[src/rtl/usb4_clk_en_gen_pkg.sv]
`default_nettype none
// ============================================================================
// Module      : usb4_clk_en_gen_pkg
// Description : Shared reset-sequencer states and standard strobe increments.
// Revision    : 1.0 - initial release
// ============================================================================
package usb4_clk_en_gen_pkg;

    typedef enum logic [1:0] {
        ST_HOLD  = 2'd0,
        ST_COUNT = 2'd1,
        ST_RUN   = 2'd2
    } seq_state_t;

    // 32-bit increments for an 80 GHz local_clk: round(f / 80e9 * 2^32)
    localparam int          c_ref_w       = 32;
    localparam logic [31:0] c_inc_9g697   = 32'd520603723;
    localparam logic [31:0] c_inc_10g     = 32'd536870912;
    localparam logic [31:0] c_inc_19g394  = 32'd1041207447;
    localparam logic [31:0] c_inc_20g     = 32'd1073741824;
    localparam logic [31:0] c_inc_40g     = 32'd2147483648;
    localparam logic [31:0] c_inc_1m      = 32'd53687;

    function automatic logic [47:0] scale_inc(input logic [31:0] inc32, input int acc_w);
        logic [47:0] w_res;
        if (acc_w >= c_ref_w) begin
            w_res = 48'(inc32) << (acc_w - c_ref_w);
        end else begin
            w_res = 48'(inc32 >> (c_ref_w - acc_w));
        end
        return w_res;
    endfunction

endpackage
`default_nettype wire

[src/rtl/usb4_phase_acc.sv]
`default_nettype none
// ============================================================================
// Module      : usb4_phase_acc
// Description : One strobe channel: phase accumulator, phase-aligned pending
//               increment update and registered carry strobe.
// Revision    : 1.0 - initial release
// ============================================================================
module usb4_phase_acc
    import usb4_clk_en_gen_pkg::*;
#(
    parameter int ACC_W = 32
) (
    input  logic             clk,
    input  logic             rst,
    input  logic             i_en,
    input  logic             i_wr,
    input  logic [ACC_W-1:0] i_wr_inc,
    output logic             o_strobe,
    output logic             o_pending
);

    logic [ACC_W-1:0] r_acc;
    logic [ACC_W-1:0] r_inc;
    logic [ACC_W-1:0] r_pend_inc;
    logic             r_pend;
    logic             r_strobe;
    logic [ACC_W:0]   w_sum;
    logic             w_carry;
    logic             w_apply;

    assign w_sum   = {1'b0, r_acc} + {1'b0, r_inc};
    assign w_carry = i_en & w_sum[ACC_W];
    // Swap increments on the wrap so the pulse in flight keeps its spacing.
    assign w_apply = r_pend & (w_carry | ~i_en);

    always_ff @(posedge clk) begin
        if (!rst) begin
            r_acc      <= '0;
            r_inc      <= '0;
            r_pend_inc <= '0;
            r_pend     <= 1'b0;
            r_strobe   <= 1'b0;
        end else begin
            if (i_en) begin
                r_acc <= w_sum[ACC_W-1:0];
            end
            r_strobe <= w_carry;
            if (w_apply) begin
                r_inc  <= r_pend_inc;
                r_pend <= 1'b0;
            end else if (i_wr) begin
                r_pend_inc <= i_wr_inc;
                r_pend     <= 1'b1;
            end
        end
    end

    assign o_strobe  = r_strobe;
    assign o_pending = r_pend;

endmodule
`default_nettype wire

[src/rtl/usb4_clk_en_gen.sv]
`default_nettype none
// ============================================================================
// Module      : usb4_clk_en_gen
// Description : Multi-channel fractional clock-enable generator with a
//               strobe-counted downstream reset sequencer.
// Revision    : 1.0 - initial release
// ============================================================================
module usb4_clk_en_gen
    import usb4_clk_en_gen_pkg::*;
#(
    parameter int NUM_CH   = 4,
    parameter int ACC_W    = 32,
    parameter int RST_HOLD = 3,
    parameter int CNT_W    = 32
) (
    input  logic                                        local_clk,
    input  logic                                        rst,
    input  logic [NUM_CH-1:0]                           ch_en,
    input  logic                                        cfg_valid,
    input  logic [$clog2(NUM_CH > 1 ? NUM_CH : 2)-1:0]  cfg_ch,
    input  logic [ACC_W-1:0]                            cfg_inc,
    output logic                                        cfg_ready,
    output logic                                        cfg_err,
    input  logic                                        sw_rst_req,
    output logic [NUM_CH-1:0]                           strobe_o,
    output logic                                        rst_out,
    output logic [CNT_W-1:0]                            ch0_cnt_o
);

    localparam int         CH_W        = $clog2(NUM_CH > 1 ? NUM_CH : 2);
    localparam logic [7:0] c_hold_last = 8'(RST_HOLD - 1);

    logic [NUM_CH-1:0] w_pending;
    logic [NUM_CH-1:0] w_wr;
    logic              w_accept;
    logic              w_ch_valid;
    logic              r_cfg_err;
    logic [CNT_W-1:0]  r_ch0_cnt;
    seq_state_t        r_state;
    logic [7:0]        r_hold_cnt;
    logic              r_rst_out;

    // One write in flight across all channels keeps the handshake trivial.
    assign cfg_ready  = ~|w_pending;
    assign w_accept   = cfg_valid & cfg_ready;
    assign w_ch_valid = (32'(cfg_ch) < 32'(NUM_CH));

    for (genvar i = 0; i < NUM_CH; i++) begin : g_ch
        assign w_wr[i] = w_accept & w_ch_valid & (cfg_ch == CH_W'(i));

        usb4_phase_acc #(
            .ACC_W (ACC_W)
        ) u_phase_acc (
            .clk       (local_clk),
            .rst       (rst),
            .i_en      (ch_en[i]),
            .i_wr      (w_wr[i]),
            .i_wr_inc  (cfg_inc),
            .o_strobe  (strobe_o[i]),
            .o_pending (w_pending[i])
        );
    end

    always_ff @(posedge local_clk) begin
        if (!rst) begin
            r_cfg_err <= 1'b0;
            r_ch0_cnt <= '0;
        end else begin
            r_cfg_err <= w_accept & ~w_ch_valid;
            if (strobe_o[0]) begin
                r_ch0_cnt <= r_ch0_cnt + 1'b1;
            end
        end
    end

    always_ff @(posedge local_clk) begin
        if (!rst) begin
            r_state    <= ST_HOLD;
            r_hold_cnt <= '0;
            r_rst_out  <= 1'b0;
        end else begin
            case (r_state)
                ST_HOLD: begin
                    r_state    <= ST_COUNT;
                    r_hold_cnt <= '0;
                    r_rst_out  <= 1'b0;
                end
                ST_COUNT: begin
                    if (sw_rst_req) begin
                        r_hold_cnt <= '0;
                    end else if (strobe_o[0]) begin
                        if (r_hold_cnt == c_hold_last) begin
                            r_state   <= ST_RUN;
                            r_rst_out <= 1'b1;
                        end else begin
                            r_hold_cnt <= r_hold_cnt + 8'd1;
                        end
                    end
                end
                ST_RUN: begin
                    if (sw_rst_req) begin
                        r_state   <= ST_HOLD;
                        r_rst_out <= 1'b0;
                    end
                end
                default: begin
                    r_state   <= ST_HOLD;
                    r_rst_out <= 1'b0;
                end
            endcase
        end
    end

    assign cfg_err   = r_cfg_err;
    assign rst_out   = r_rst_out;
    assign ch0_cnt_o = r_ch0_cnt;

endmodule
`default_nettype wire

[config.mk]
export PLATFORM = ihp-sg13g2
export DESIGN_NAME = usb4_clk_en_gen
export DESIGN_NICKNAME = d
export VERILOG_FILES = /design/src/rtl/usb4_clk_en_gen_pkg.sv /design/src/rtl/usb4_phase_acc.sv /design/src/rtl/usb4_clk_en_gen.sv
export SDC_FILE = /design/constraint.sdc
export NUM_CORES = 1
export LEC_CHECK = 0
export BUFFER_PORTS_ARGS = -buffer_cell sg13g2_buf_2
export CORE_MARGIN = 35
export CORE_UTILIZATION = 60
export CTS_CLUSTER_DIAMETER = 30
export DETAILED_ROUTE_END_ITERATION = 8
export PLACE_DENSITY_LB_ADDON = 0.12
export SLEW_MARGIN = 30
export SYNTH_ARGS = -nofsm -noshare
export SYNTH_HDL_FRONTEND = slang
export SYNTH_HIERARCHICAL = 1
export SYNTH_SLANG_ARGS = --single-unit
[constraint.sdc]
create_clock -name local_clk -period 4.6 [get_ports local_clk]
set_input_delay 0.23 -clock local_clk [delete_from_list [all_inputs] [get_ports local_clk]]
set_output_delay 0.23 -clock local_clk [all_outputs]
set_load 0.02 [all_outputs]
==> results of run 1 <==
==> placed cells by master (no fill, tap or decap), drive strengths merged, types with 7 or more instances in the layout <==
master and instances:
and2 114, and3 21, nand2b 41, nor3 66, a21oi 113, xnor2 146, nor2 297, or2 35
and4 13, nand2 350, buf 482, a221oi 34, nor2b 7, a21o 37, xor2 106, inv 150
nand4 61, nand3 313, dfrbpq 434, or3 23, nor4 35, tiehi 434, o21ai 379, a22oi 23
nand3b 11, mux2 56
==> worst max-delay path, delay by kind of cell, from the launching register on <==
kind            cells  cell delay [ns]
flops               1             0.21
compound gates      9             1.82
simple gates        3             0.40
buf+inv             3             0.62
==> power groups by stage <==
stage	Sequential [uW]	Clock, uW	Combinational, uW
after floorplan	5260	0	226
after detailed placement	5270	0	304
after global routing	5240	8020	356
final	5230	7800	318
after CTS	5230	7830	309
after global placement	5260	0	295
==> cells by family after synthesis <==
group                     after synthesis  synth area share [%]
and+or+nand+nor                      1393                  25.9
AOI/OAI and AO/OA                     586                  12.1
DFF                                   434                  45.3
muxes                                  56                  2.18
xor gates and xnor gates              252                  7.79
other                                   6                0.0927
buffers and inverters                 319                  6.65
==> area by class of cell <==
cell class / count / area, um2
Clock buffer: 194 / 8430
Tie cell: 435 / 3160
Timing Repair Buffer: 290 / 2270
Multi-Input combinational cell: 2287 / 22500
Sequential cell: 434 / 21300
Clock inverter: 61 / 386
Inverter: 89 / 484
Fill cell: 3212 / 18600
==> routing by layer <==
| layer | part of all wire, % | vias to the layer above | GRT usage, % | wire [um] |
|---|---|---|---|---|
| Metal3 | 42 | 763 | 14.5 | 38300 |
| Metal4 | 4.7 | 2 | 0.295 | 4300 |
| Metal1 | - | 11700 | - | - |
| Metal2 | 53 | 10200 | 24.5 | 48900 |
| Metal5 | 0.011 | - | 0 | 10 |
==> flip-flops by register name, summed over array words and instances (netlist names) <==
register / cells
r_hold_cnt: 8
g_ch.u_phase_acc/o_strobe: 4
g_ch.u_phase_acc/r_acc: 128
ch0_cnt_o: 32
r_state: 2
g_ch.u_phase_acc/o_pending: 4
g_ch.u_phase_acc/r_pend_inc: 128
g_ch.u_phase_acc/r_inc: 128
==> through the flow <==
| stage | power (uW) | cell area [um2] |
|---|---|---|
| after floorplan | 5480 | 50100 |
| after global placement | 5560 | 49700 |
| after detailed placement | 5570 | 49700 |
| after CTS | 13400 | 58500 |
| after global routing | 13600 | 58500 |
| final | 13400 | 58500 |
==> timing repair <==
| item | in CTS | in global routing |
|---|---|---|
| hold buffers | 2 | 0 |
| setup buffers | 0 | 0 |
| hold endpoints to repair | 2 | 0 |
==> worst max-delay path by stage <==
stage                                                           from                                        endpoint
after floorplan           g_ch[0].u_phase_acc/r_inc[14]$_SDFFE_PN0P_      g_ch[0].u_phase_acc/r_acc[25]$_SDFFE_PN0P_
after global placement     g_ch[0].u_phase_acc/r_inc[1]$_SDFFE_PN0P_  g_ch[0].u_phase_acc/r_pend_inc[7]$_SDFFE_PN0P_
after detailed placement   g_ch[0].u_phase_acc/r_inc[1]$_SDFFE_PN0P_  g_ch[0].u_phase_acc/r_pend_inc[9]$_SDFFE_PN0P_
after CTS                  g_ch[0].u_phase_acc/r_inc[1]$_SDFFE_PN0P_  g_ch[0].u_phase_acc/r_pend_inc[9]$_SDFFE_PN0P_
after global routing       g_ch[0].u_phase_acc/r_inc[1]$_SDFFE_PN0P_  g_ch[0].u_phase_acc/r_pend_inc[7]$_SDFFE_PN0P_
final                      g_ch[0].u_phase_acc/r_inc[1]$_SDFFE_PN0P_  g_ch[0].u_phase_acc/r_pend_inc[9]$_SDFFE_PN0P_
==> results.md, run 1 <==
- Total track usage: 9.56%
- Count leader, synth: dfrbpq_1
- Core outline area: 77100 um2
- Total Wirelength: 91500 um
- Detailed-router iteration count before antenna repair: 6
- Via/cell ratio: 5.98
- Hold WS: 0.0641 ns
- Post-cts resize count: 0
- R2r setup slk: 1.41 ns
- Die Ht: 350 um
- Buffers on Ports: 79
- Clk sinks: 434
- Synth Register Bits: 434
- Sequential Power Share: 39.2%
- CTS tree: built
- Post-route insts no fill: 3790
- CTS H-tree depth: 5
- Synth Instances: 3046
- Failing checks: fanout limit
- Worst min path class: in2reg
- Power Density: 228 nW/um2
- Setup WS pre-CTS: 1.50 ns
- Arr. time, crit path: 3.44 ns
- Register area share after synthesis: 45.3%
- Slew Limit Fails: 0
- CTS root buffer: buf_16
- Util after Layout: 75.9%
- Hold Fails Final Rpt: 0
- Endpoint class of the critical path: flop
- Area Overhead vs Synth: 24.6%
- First-pass GRT wire length: 144000 um
- Top FF cell, synth: dfrbpq_1
- # DRC: 0
- Routed WL per cell: 24.2 um
- Status: finished, violations left
- Fmax: 313 MHz
- Clk network pwr share: 58.4%
- CP Cell Sequence: a22oi_1, a221oi_1, nor3_2, o21ai_1, a221oi_1, o21ai_1, a21o_1, a221oi_1, nor4_2, o21ai_1, buf_1, buf_1, buf_1, nand3_1, o21ai_1
- Maximum VDD drop: 9.94 mV
- Fraction of layout cells with a size suffix above 1: 8.89%
- Unique masters post-synth: 39
- Max clock buf depth: 4
- Hold path depth: 3
- Slowest cell delay on critical path: 0.44 ns
- Worst skew pair latency: 0.38 ns
- Area contributors post-synth: dfrbpq_1 (45%), o21ai_1 (7.3%), nand3_1 (6.0%), nand2_1 (5.4%), nor2_1 (4.5%)
- Hpwl dp: 67700 um
- Crit-path max FO: 8
- Vias in the first global route: 22200
- Initial Util: 60.9%
- FF-to-FF End: g_ch[0].u_phase_acc/r_pend_inc[9]$_SDFFE_PN0P_
- Commonest cells post-synth: dfrbpq_1 (434), o21ai_1 (379), nand2_1 (348), nand3_1 (313), nor2_1 (293)
- R2R cell count: 15
- Yosys warns: 7
- Synth area leader: dfrbpq_1
- Post-synthesis cell area: 47000 um2
- Grt total ovfl: 0
- Sw Share: 16.2%
- CP Data Required Time: 4.85 ns
- Io pins: 81
- NetSw: 2170 uW
- Slowest CP cell: o21ai_1
- Slew HR: 76.0%
- Avg Synthesized Cell Area: 15.4 um2
- Crit Path Class: reg2reg
- Tmin final: 3.19 ns
- Dpl cells: 3533
- Via count: 22700
- Initial drt markers: 1341
- Hold Path End: g_ch[1].u_phase_acc/r_pend_inc[8]$_SDFFE_PN0P_
- Rows: 73
- Synth top area share: 45.3%
- Least-Margin Pin Slew: 0.601 ns
- P_leak: 1.61 uW
- Die width: 350 um
- Post-route clock period utilization: 69.5%
- PnR worst setup slack: 1.41 ns
- Max Clock Skew: 0.00814 ns
- Initial antenna violation count: 0
- # setup viols final: 0
- Startpoint types: flop
- Max-fanout violation count: 1
- Hold path startpoint: cfg_inc[8]
- RR Startpoint: g_ch[0].u_phase_acc/r_inc[1]$_SDFFE_PN0P_
- Cell internal pwr: 11200 uW
- Combinational share of power: 2.4%
- Routability Congestion: 0.511
- Largest net degree at the start of global routing: 17
- Antenna viol nets, final: 0
- Setup TNS: 0 ns
- Antenna Diode Count: 0
- Die ar.: 122000 um2
- Tap cell count: 0
- Cell mode on critical path: o21ai_1
- Inserted Clock Buffers: 172
- Max-Cap Viols: 0
- Nets: 3751
- Unrepaired setup endpoints after global routing: no
- Worst-path clk slew: 0.02 ns
(Power assumes the default switching activity.)
==> inputs of run 2 (changes only) <==
- CORE_UTILIZATION: 60 -> 56
- clock period: 4.6 -> 2.56 ns (I/O delays scaled with it)
==> run 2 against run 1 <==
Effect of this change: the flow still finishes with violations (fanout limit); first-iteration DRC count up 11%; die area up 5.7%; wire length up 3.7%; critical path type unchanged; largest cell class unchanged.
==> results.md, run 2 (synthesis results as in run 1) <==
- Status: finished, violations left
- Failing checks: fanout limit
- Rows: 75
- Slew Limit Fails: 0
- Crit-path max FO: 6
- Buffers on Ports: 79
- CTS root buffer: buf_16
- Fmax: 410 MHz
- Total track usage: 9.43%
- Antenna viol nets, final: 0
- Unrepaired setup endpoints after global routing: yes
- CP Buf/Inv Count: 2
- Worst min path class: in2reg
- Initial antenna violation count: 0
- Slew HR: 78.1%
- Power Density: 402 nW/um2
- Largest net degree at the start of global routing: 17
- Max-Cap Viols: 0
- Initial Util: 57.2%
- Routed wl Metal3: 38200 um
- Via/cell ratio: 6.00
- Slowest cell delay on critical path: 0.24 ns
- # setup viols final: 0
- Via count: 23300
- P_leak: 1.87 uW
- Routability Congestion: 0.532
- Arr. time, crit path: 2.69 ns
- Grt total ovfl: 0
- Nets: 3856
- CP Cell Sequence: a22oi_1, a221oi_1, nor3_2, o21ai_1, a221oi_1, o21ai_1, a21o_1, a221oi_1, nor4_2, o21ai_1, buf_2, buf_1, nand3_1, o21ai_1
- Max Clock Skew: 0.0101 ns
- Max-fanout violation count: 1
- Least-Margin Pin Slew: 0.548 ns
- Worst-path clk slew: 0.02 ns
- Post-route clock period utilization: 95.2%
- Dpl cells: 3574
- Max clock buf depth: 4
- Cell mode on critical path: o21ai_1
- CTS tree: built
- Post-route insts no fill: 3889
- Total Wirelength: 94900 um
- Inserted Clock Buffers: 174
- Metal2 WL: 51900 um
- CP Data Required Time: 2.81 ns
- Detailed-router iteration count before antenna repair: 5
- Top sig layer: Metal5
- Hold Fails Final Rpt: 0
- Die ar.: 129000 um2
- Tmin final: 2.44 ns
- First-pass GRT wire length: 148000 um
- Slowest CP cell: a221oi_1
- Util after Layout: 72.8%
- Biggest regs: g_ch.u_phase_acc/r_acc: 128 flops, g_ch.u_phase_acc/r_inc: 128 flops, g_ch.u_phase_acc/r_pend_inc: 128 flops
- Core outline area: 82100 um2
- Hpwl dp: 68800 um
- Die width: 360 um
- Fraction of layout cells with a size suffix above 1: 9.95%
- Die Ht: 360 um
- Most common cell after layout, fill and taps aside: tiehi
- Vias in the first global route: 22200
- Family with the most delay on the worst path: compound AO/OA/AOI/OAI gates
- Tap cell count: 0
- Metal4 wire length: 4720 um
- # DRC: 0
- Io pins: 81
- Maximum VDD drop: 18.2 mV
- Endpoint class of the critical path: flop
- CTS H-tree depth: 5
- Antenna Diode Count: 0
- Crit Path Class: reg2reg
- Area Overhead vs Synth: 27.2%
- Most frequent cells in the layout: tiehi (434), dfrbpq_1 (429), o21ai_1 (379)
- Worst skew pair latency: 0.39 ns
- Routed WL per cell: 24.4 um
- Startpoint types: flop
- Initial drt markers: 1484
- Clk sinks: 434
## run 2: cell types whose count changed in the layout (fill, tap and decap cells not counted), sizes merged
cell,before,now
buf,482,550
dlygate4sd3,2,36
inv,150,147
## run 2: final timing paths
path	startpoint	to	slack, ns	depth (start not counted)
min	ch_en[0]	g_ch[0].u_phase_acc/r_acc[1]$_SDFFE_PN0P_	0.04	4
max	g_ch[0].u_phase_acc/r_inc[1]$_SDFFE_PN0P_	g_ch[0].u_phase_acc/r_inc[27]$_SDFFE_PN0P_	0.12	14
min reg2reg	g_ch[3].u_phase_acc/r_pend_inc[20]$_SDFFE_PN0P_	g_ch[3].u_phase_acc/r_pend_inc[20]$_SDFFE_PN0P_	0.29	2
max reg2reg	g_ch[0].u_phase_acc/r_inc[1]$_SDFFE_PN0P_	g_ch[0].u_phase_acc/r_inc[27]$_SDFFE_PN0P_	0.12	14
## run 2: report_power, final
| part | internal [uW] | total, uW | switching [uW] |
|---|---|---|---|
| combinational | 192 | 630 | 437 |
| sequential | 9360 | 9400 | 46.5 |
| clock | 10600 | 14000 | 3430 |
| total | 20100 | 24000 | 3920 |
## run 2: repair_timing
action | CTS | global route
pin swaps | 1 | 26
resized for setup | 0 | 38
hold buffers | 36 | 0
endpoints found under the setup margin | 31 | 211
hold endpoints to repair | 128 | 0
setup buffers | 2 | 26
## run 2: area by class of cell
cell class	count	area, um2
sequential	434	21300
tie	435	3160
clock inverter	58	370
clock buffer	193	8410
timing repair buffer	393	3500
inverter	89	484
fill	3515	22300
multi-input combinational	2287	22500
## run 2: routing by layer
layer	up-vias	track usage, %
Metal5	-	0
Metal4	6	0.225
Metal3	839	13.7
Metal2	10500	24.9
Metal1	12000	-
## run 2: per-stage QoR
| step | TNS, ns | total power, uW | area [um2] | hold WS [ns] | worst slack, ns |
|---|---|---|---|---|---|
| after floorplan | 0 | 9850 | 50100 | 0.214 | 0.532 |
| after global placement | 0 | 10000 | 50000 | 0.282 | 0.131 |
| after detailed placement | -0.00380 | 10000 | 50000 | 0.287 | -0.00380 |
| after CTS | 0 | 24000 | 59400 | 0.00330 | 0.0124 |
| after global routing | -1.31 | 24500 | 59700 | 0.0289 | -0.0746 |
| final | 0 | 24000 | 59700 | 0.0413 | 0.123 |
## run 2: worst register-to-register path, stage by stage, from the launching register on
cell	delay, ns
dfrbpq_1	0.22
a22oi_1	0.17
a221oi_1	0.11
nor3_2	0.17
o21ai_1	0.11
a221oi_1	0.24
o21ai_1	0.16
a21o_1	0.17
a221oi_1	0.21
nor4_2	0.08
o21ai_1	0.20
buf_2	0.17
buf_1	0.14
nand3_1	0.11
o21ai_1	0.05
==> inputs of run 3 (changes only) <==
- CORE_ASPECT_RATIO: default -> 0.75
==> run 3 against run 2 <==
Effect of this change: the run still ends with fanout limit unresolved; non-clock buffer count grew 5; die area grew 0.32%; critical path depth unchanged; register-to-register slack worse by 0.02 ns; design area up 0.11%; fmax fell by 0.97%; critical endpoint is now g_ch[0].u_phase_acc/r_inc[0]$_SDFFE_PN0P_; sequential cell count stayed put; first-iteration DRC count is 1.5% lower; core utilization rose by 0.058 points.
==> results.md, run 3 (synthesis results as in run 1) <==
- Clk sinks: 434
- Biggest regs: g_ch.u_phase_acc/r_acc: 128 flops, g_ch.u_phase_acc/r_inc: 128 flops, g_ch.u_phase_acc/r_pend_inc: 128 flops
- Largest net degree at the start of global routing: 17
- Power Density: 401 nW/um2
- CP Launch Point: g_ch[0].u_phase_acc/r_inc[1]$_SDFFE_PN0P_
- Initial antenna violation count: 0
- Worst-path clk slew: 0.02 ns
- Crit Path Class: reg2reg
- Least-Margin Pin Slew: 0.477 ns
- # DRC: 0
- Area of the multi-input gates: 22500 um2
- Max-Cap Viols: 0
- Rows: 65
- Routability Congestion: 0.461
- P_leak: 1.86 uW
- Routed WL per cell: 24.9 um
- Max-fanout violation count: 1
- Tap cell count: 0
- Area Overhead vs Synth: 27.3%
- Failing checks: fanout limit
- Core outline area: 82100 um2
- PnR worst setup slack: 0.0992 ns
- CP Data Required Time: 2.80 ns
- Fmax: 406 MHz
- Die ar.: 130000 um2
- Most frequent cells in the layout: tiehi (434), dfrbpq_1 (430), o21ai_1 (379)
- Fraction of layout cells with a size suffix above 1: 10.1%
- Maximum VDD drop: 8.44 mV
- Setup WS pre-CTS: 0.0153 ns
- Nets: 3854
- Hold path startpoint: ch_en[1]
- Initial Util: 57.2%
- Most common cell after layout, fill and taps aside: tiehi
- Tmin final: 2.46 ns
- Max Clock Skew: 0.00990 ns
- Hold Fails Final Rpt: 0
- Arr. time, crit path: 2.70 ns
- Via count: 23000
- Via/cell ratio: 5.90
- Io pins: 81
- Power after layout: 24000 uW
- Hpwl dp: 70400 um
- Vias in the first global route: 22600
- Detailed-router iteration count before antenna repair: 5
- Initial drt markers: 1461
- Endpoint class of the critical path: flop
- Die Ht: 321 um
- Worst skew pair latency: 0.39 ns
- Total track usage: 9.41%
- CTS tree: built
- CTS H-tree depth: 5
- Worst min path class: in2reg
- Slew Limit Fails: 0
- Setup TNS: 0 ns
- Util after Layout: 72.8%
- Status: finished, violations left
- RR Startpoint: g_ch[0].u_phase_acc/r_inc[1]$_SDFFE_PN0P_
- Slew HR: 81.0%
- Hold WS: 0.0480 ns
- CTS root buffer: buf_16
- Unrepaired setup endpoints after global routing: yes
- Die width: 404 um
- Antenna viol nets, final: 0
- Inserted Clock Buffers: 167
- Total Wirelength: 97000 um
- Register Area: 21300 um2
- # setup viols final: 0
- Grt total ovfl: 0
- Antenna Diode Count: 0
- Fillers: 3568
- Post-route clock period utilization: 96.1%
- Crit-path max FO: 8
- Max clock buf depth: 4
- Buffers on Ports: 79
- Startpoint types: flop
- First-pass GRT wire length: 150000 um
run 3: stage by stage:
| stage | instance area (um2) | instances |
|---|---|---|
| after floorplan | 50100 | 3475 |
| after global placement | 50100 | 3568 |
| after detailed placement | 50100 | 3568 |
| after CTS | 59400 | 3859 |
| after global routing | 59800 | 3896 |
| final | 59800 | 3896 |
run 3: area by class of cell:
class / instances / share of cell area (%)
clock buffer: 189 / 13.9
clock inverter: 64 / 0.713
inverter: 89 / 0.810
multi-input combinational: 2287 / 37.7
sequential: 434 / 35.6
tie: 435 / 5.28
timing repair buffer: 398 / 6.03
run 3: timing repair:
item	CTS	global route
pin swaps	2	33
hold endpoints to repair	113	0
setup buffers	2	38
resized for setup	0	43
endpoints found under the setup margin	5	191
hold buffers	36	0
run 3: final timing paths:
kind,endpoint,slack (ns),depth (start not counted)
max,g_ch[0].u_phase_acc/r_inc[0]$_SDFFE_PN0P_,0.1,14
min,g_ch[1].u_phase_acc/r_acc[28]$_SDFFE_PN0P_,0.05,4
min reg2reg,g_ch[3].u_phase_acc/r_pend_inc[26]$_SDFFE_PN0P_,0.29,2
max reg2reg,g_ch[0].u_phase_acc/r_inc[0]$_SDFFE_PN0P_,0.1,14
run 3: power by group:
group,switching (uW),internal (uW)
Clock,3460,10500
Sequential,47.4,9360
Combinational,439,195
Total,3940,20000
run 3: metal layers:
metal / global-route usage (%) / up-vias / wire [um]
Metal1: - / 11900 / -
Metal2: 23.2 / 10400 / 50900
Metal3: 14.9 / 674 / 41600
Metal4: 0.395 / 6 / 4510
Metal5: 0 / - / 14
run 3: critical path: stages (launching register included):
cell	delay (ns)
dfrbpq_1	0.22
a22oi_1	0.20
a221oi_1	0.11
nor3_2	0.15
o21ai_1	0.13
a221oi_1	0.20
o21ai_1	0.16
a21o_2	0.19
a221oi_1	0.22
nor4_2	0.08
o21ai_1	0.17
buf_2	0.17
buf_2	0.14
nand3_1	0.10
o21ai_1	0.07
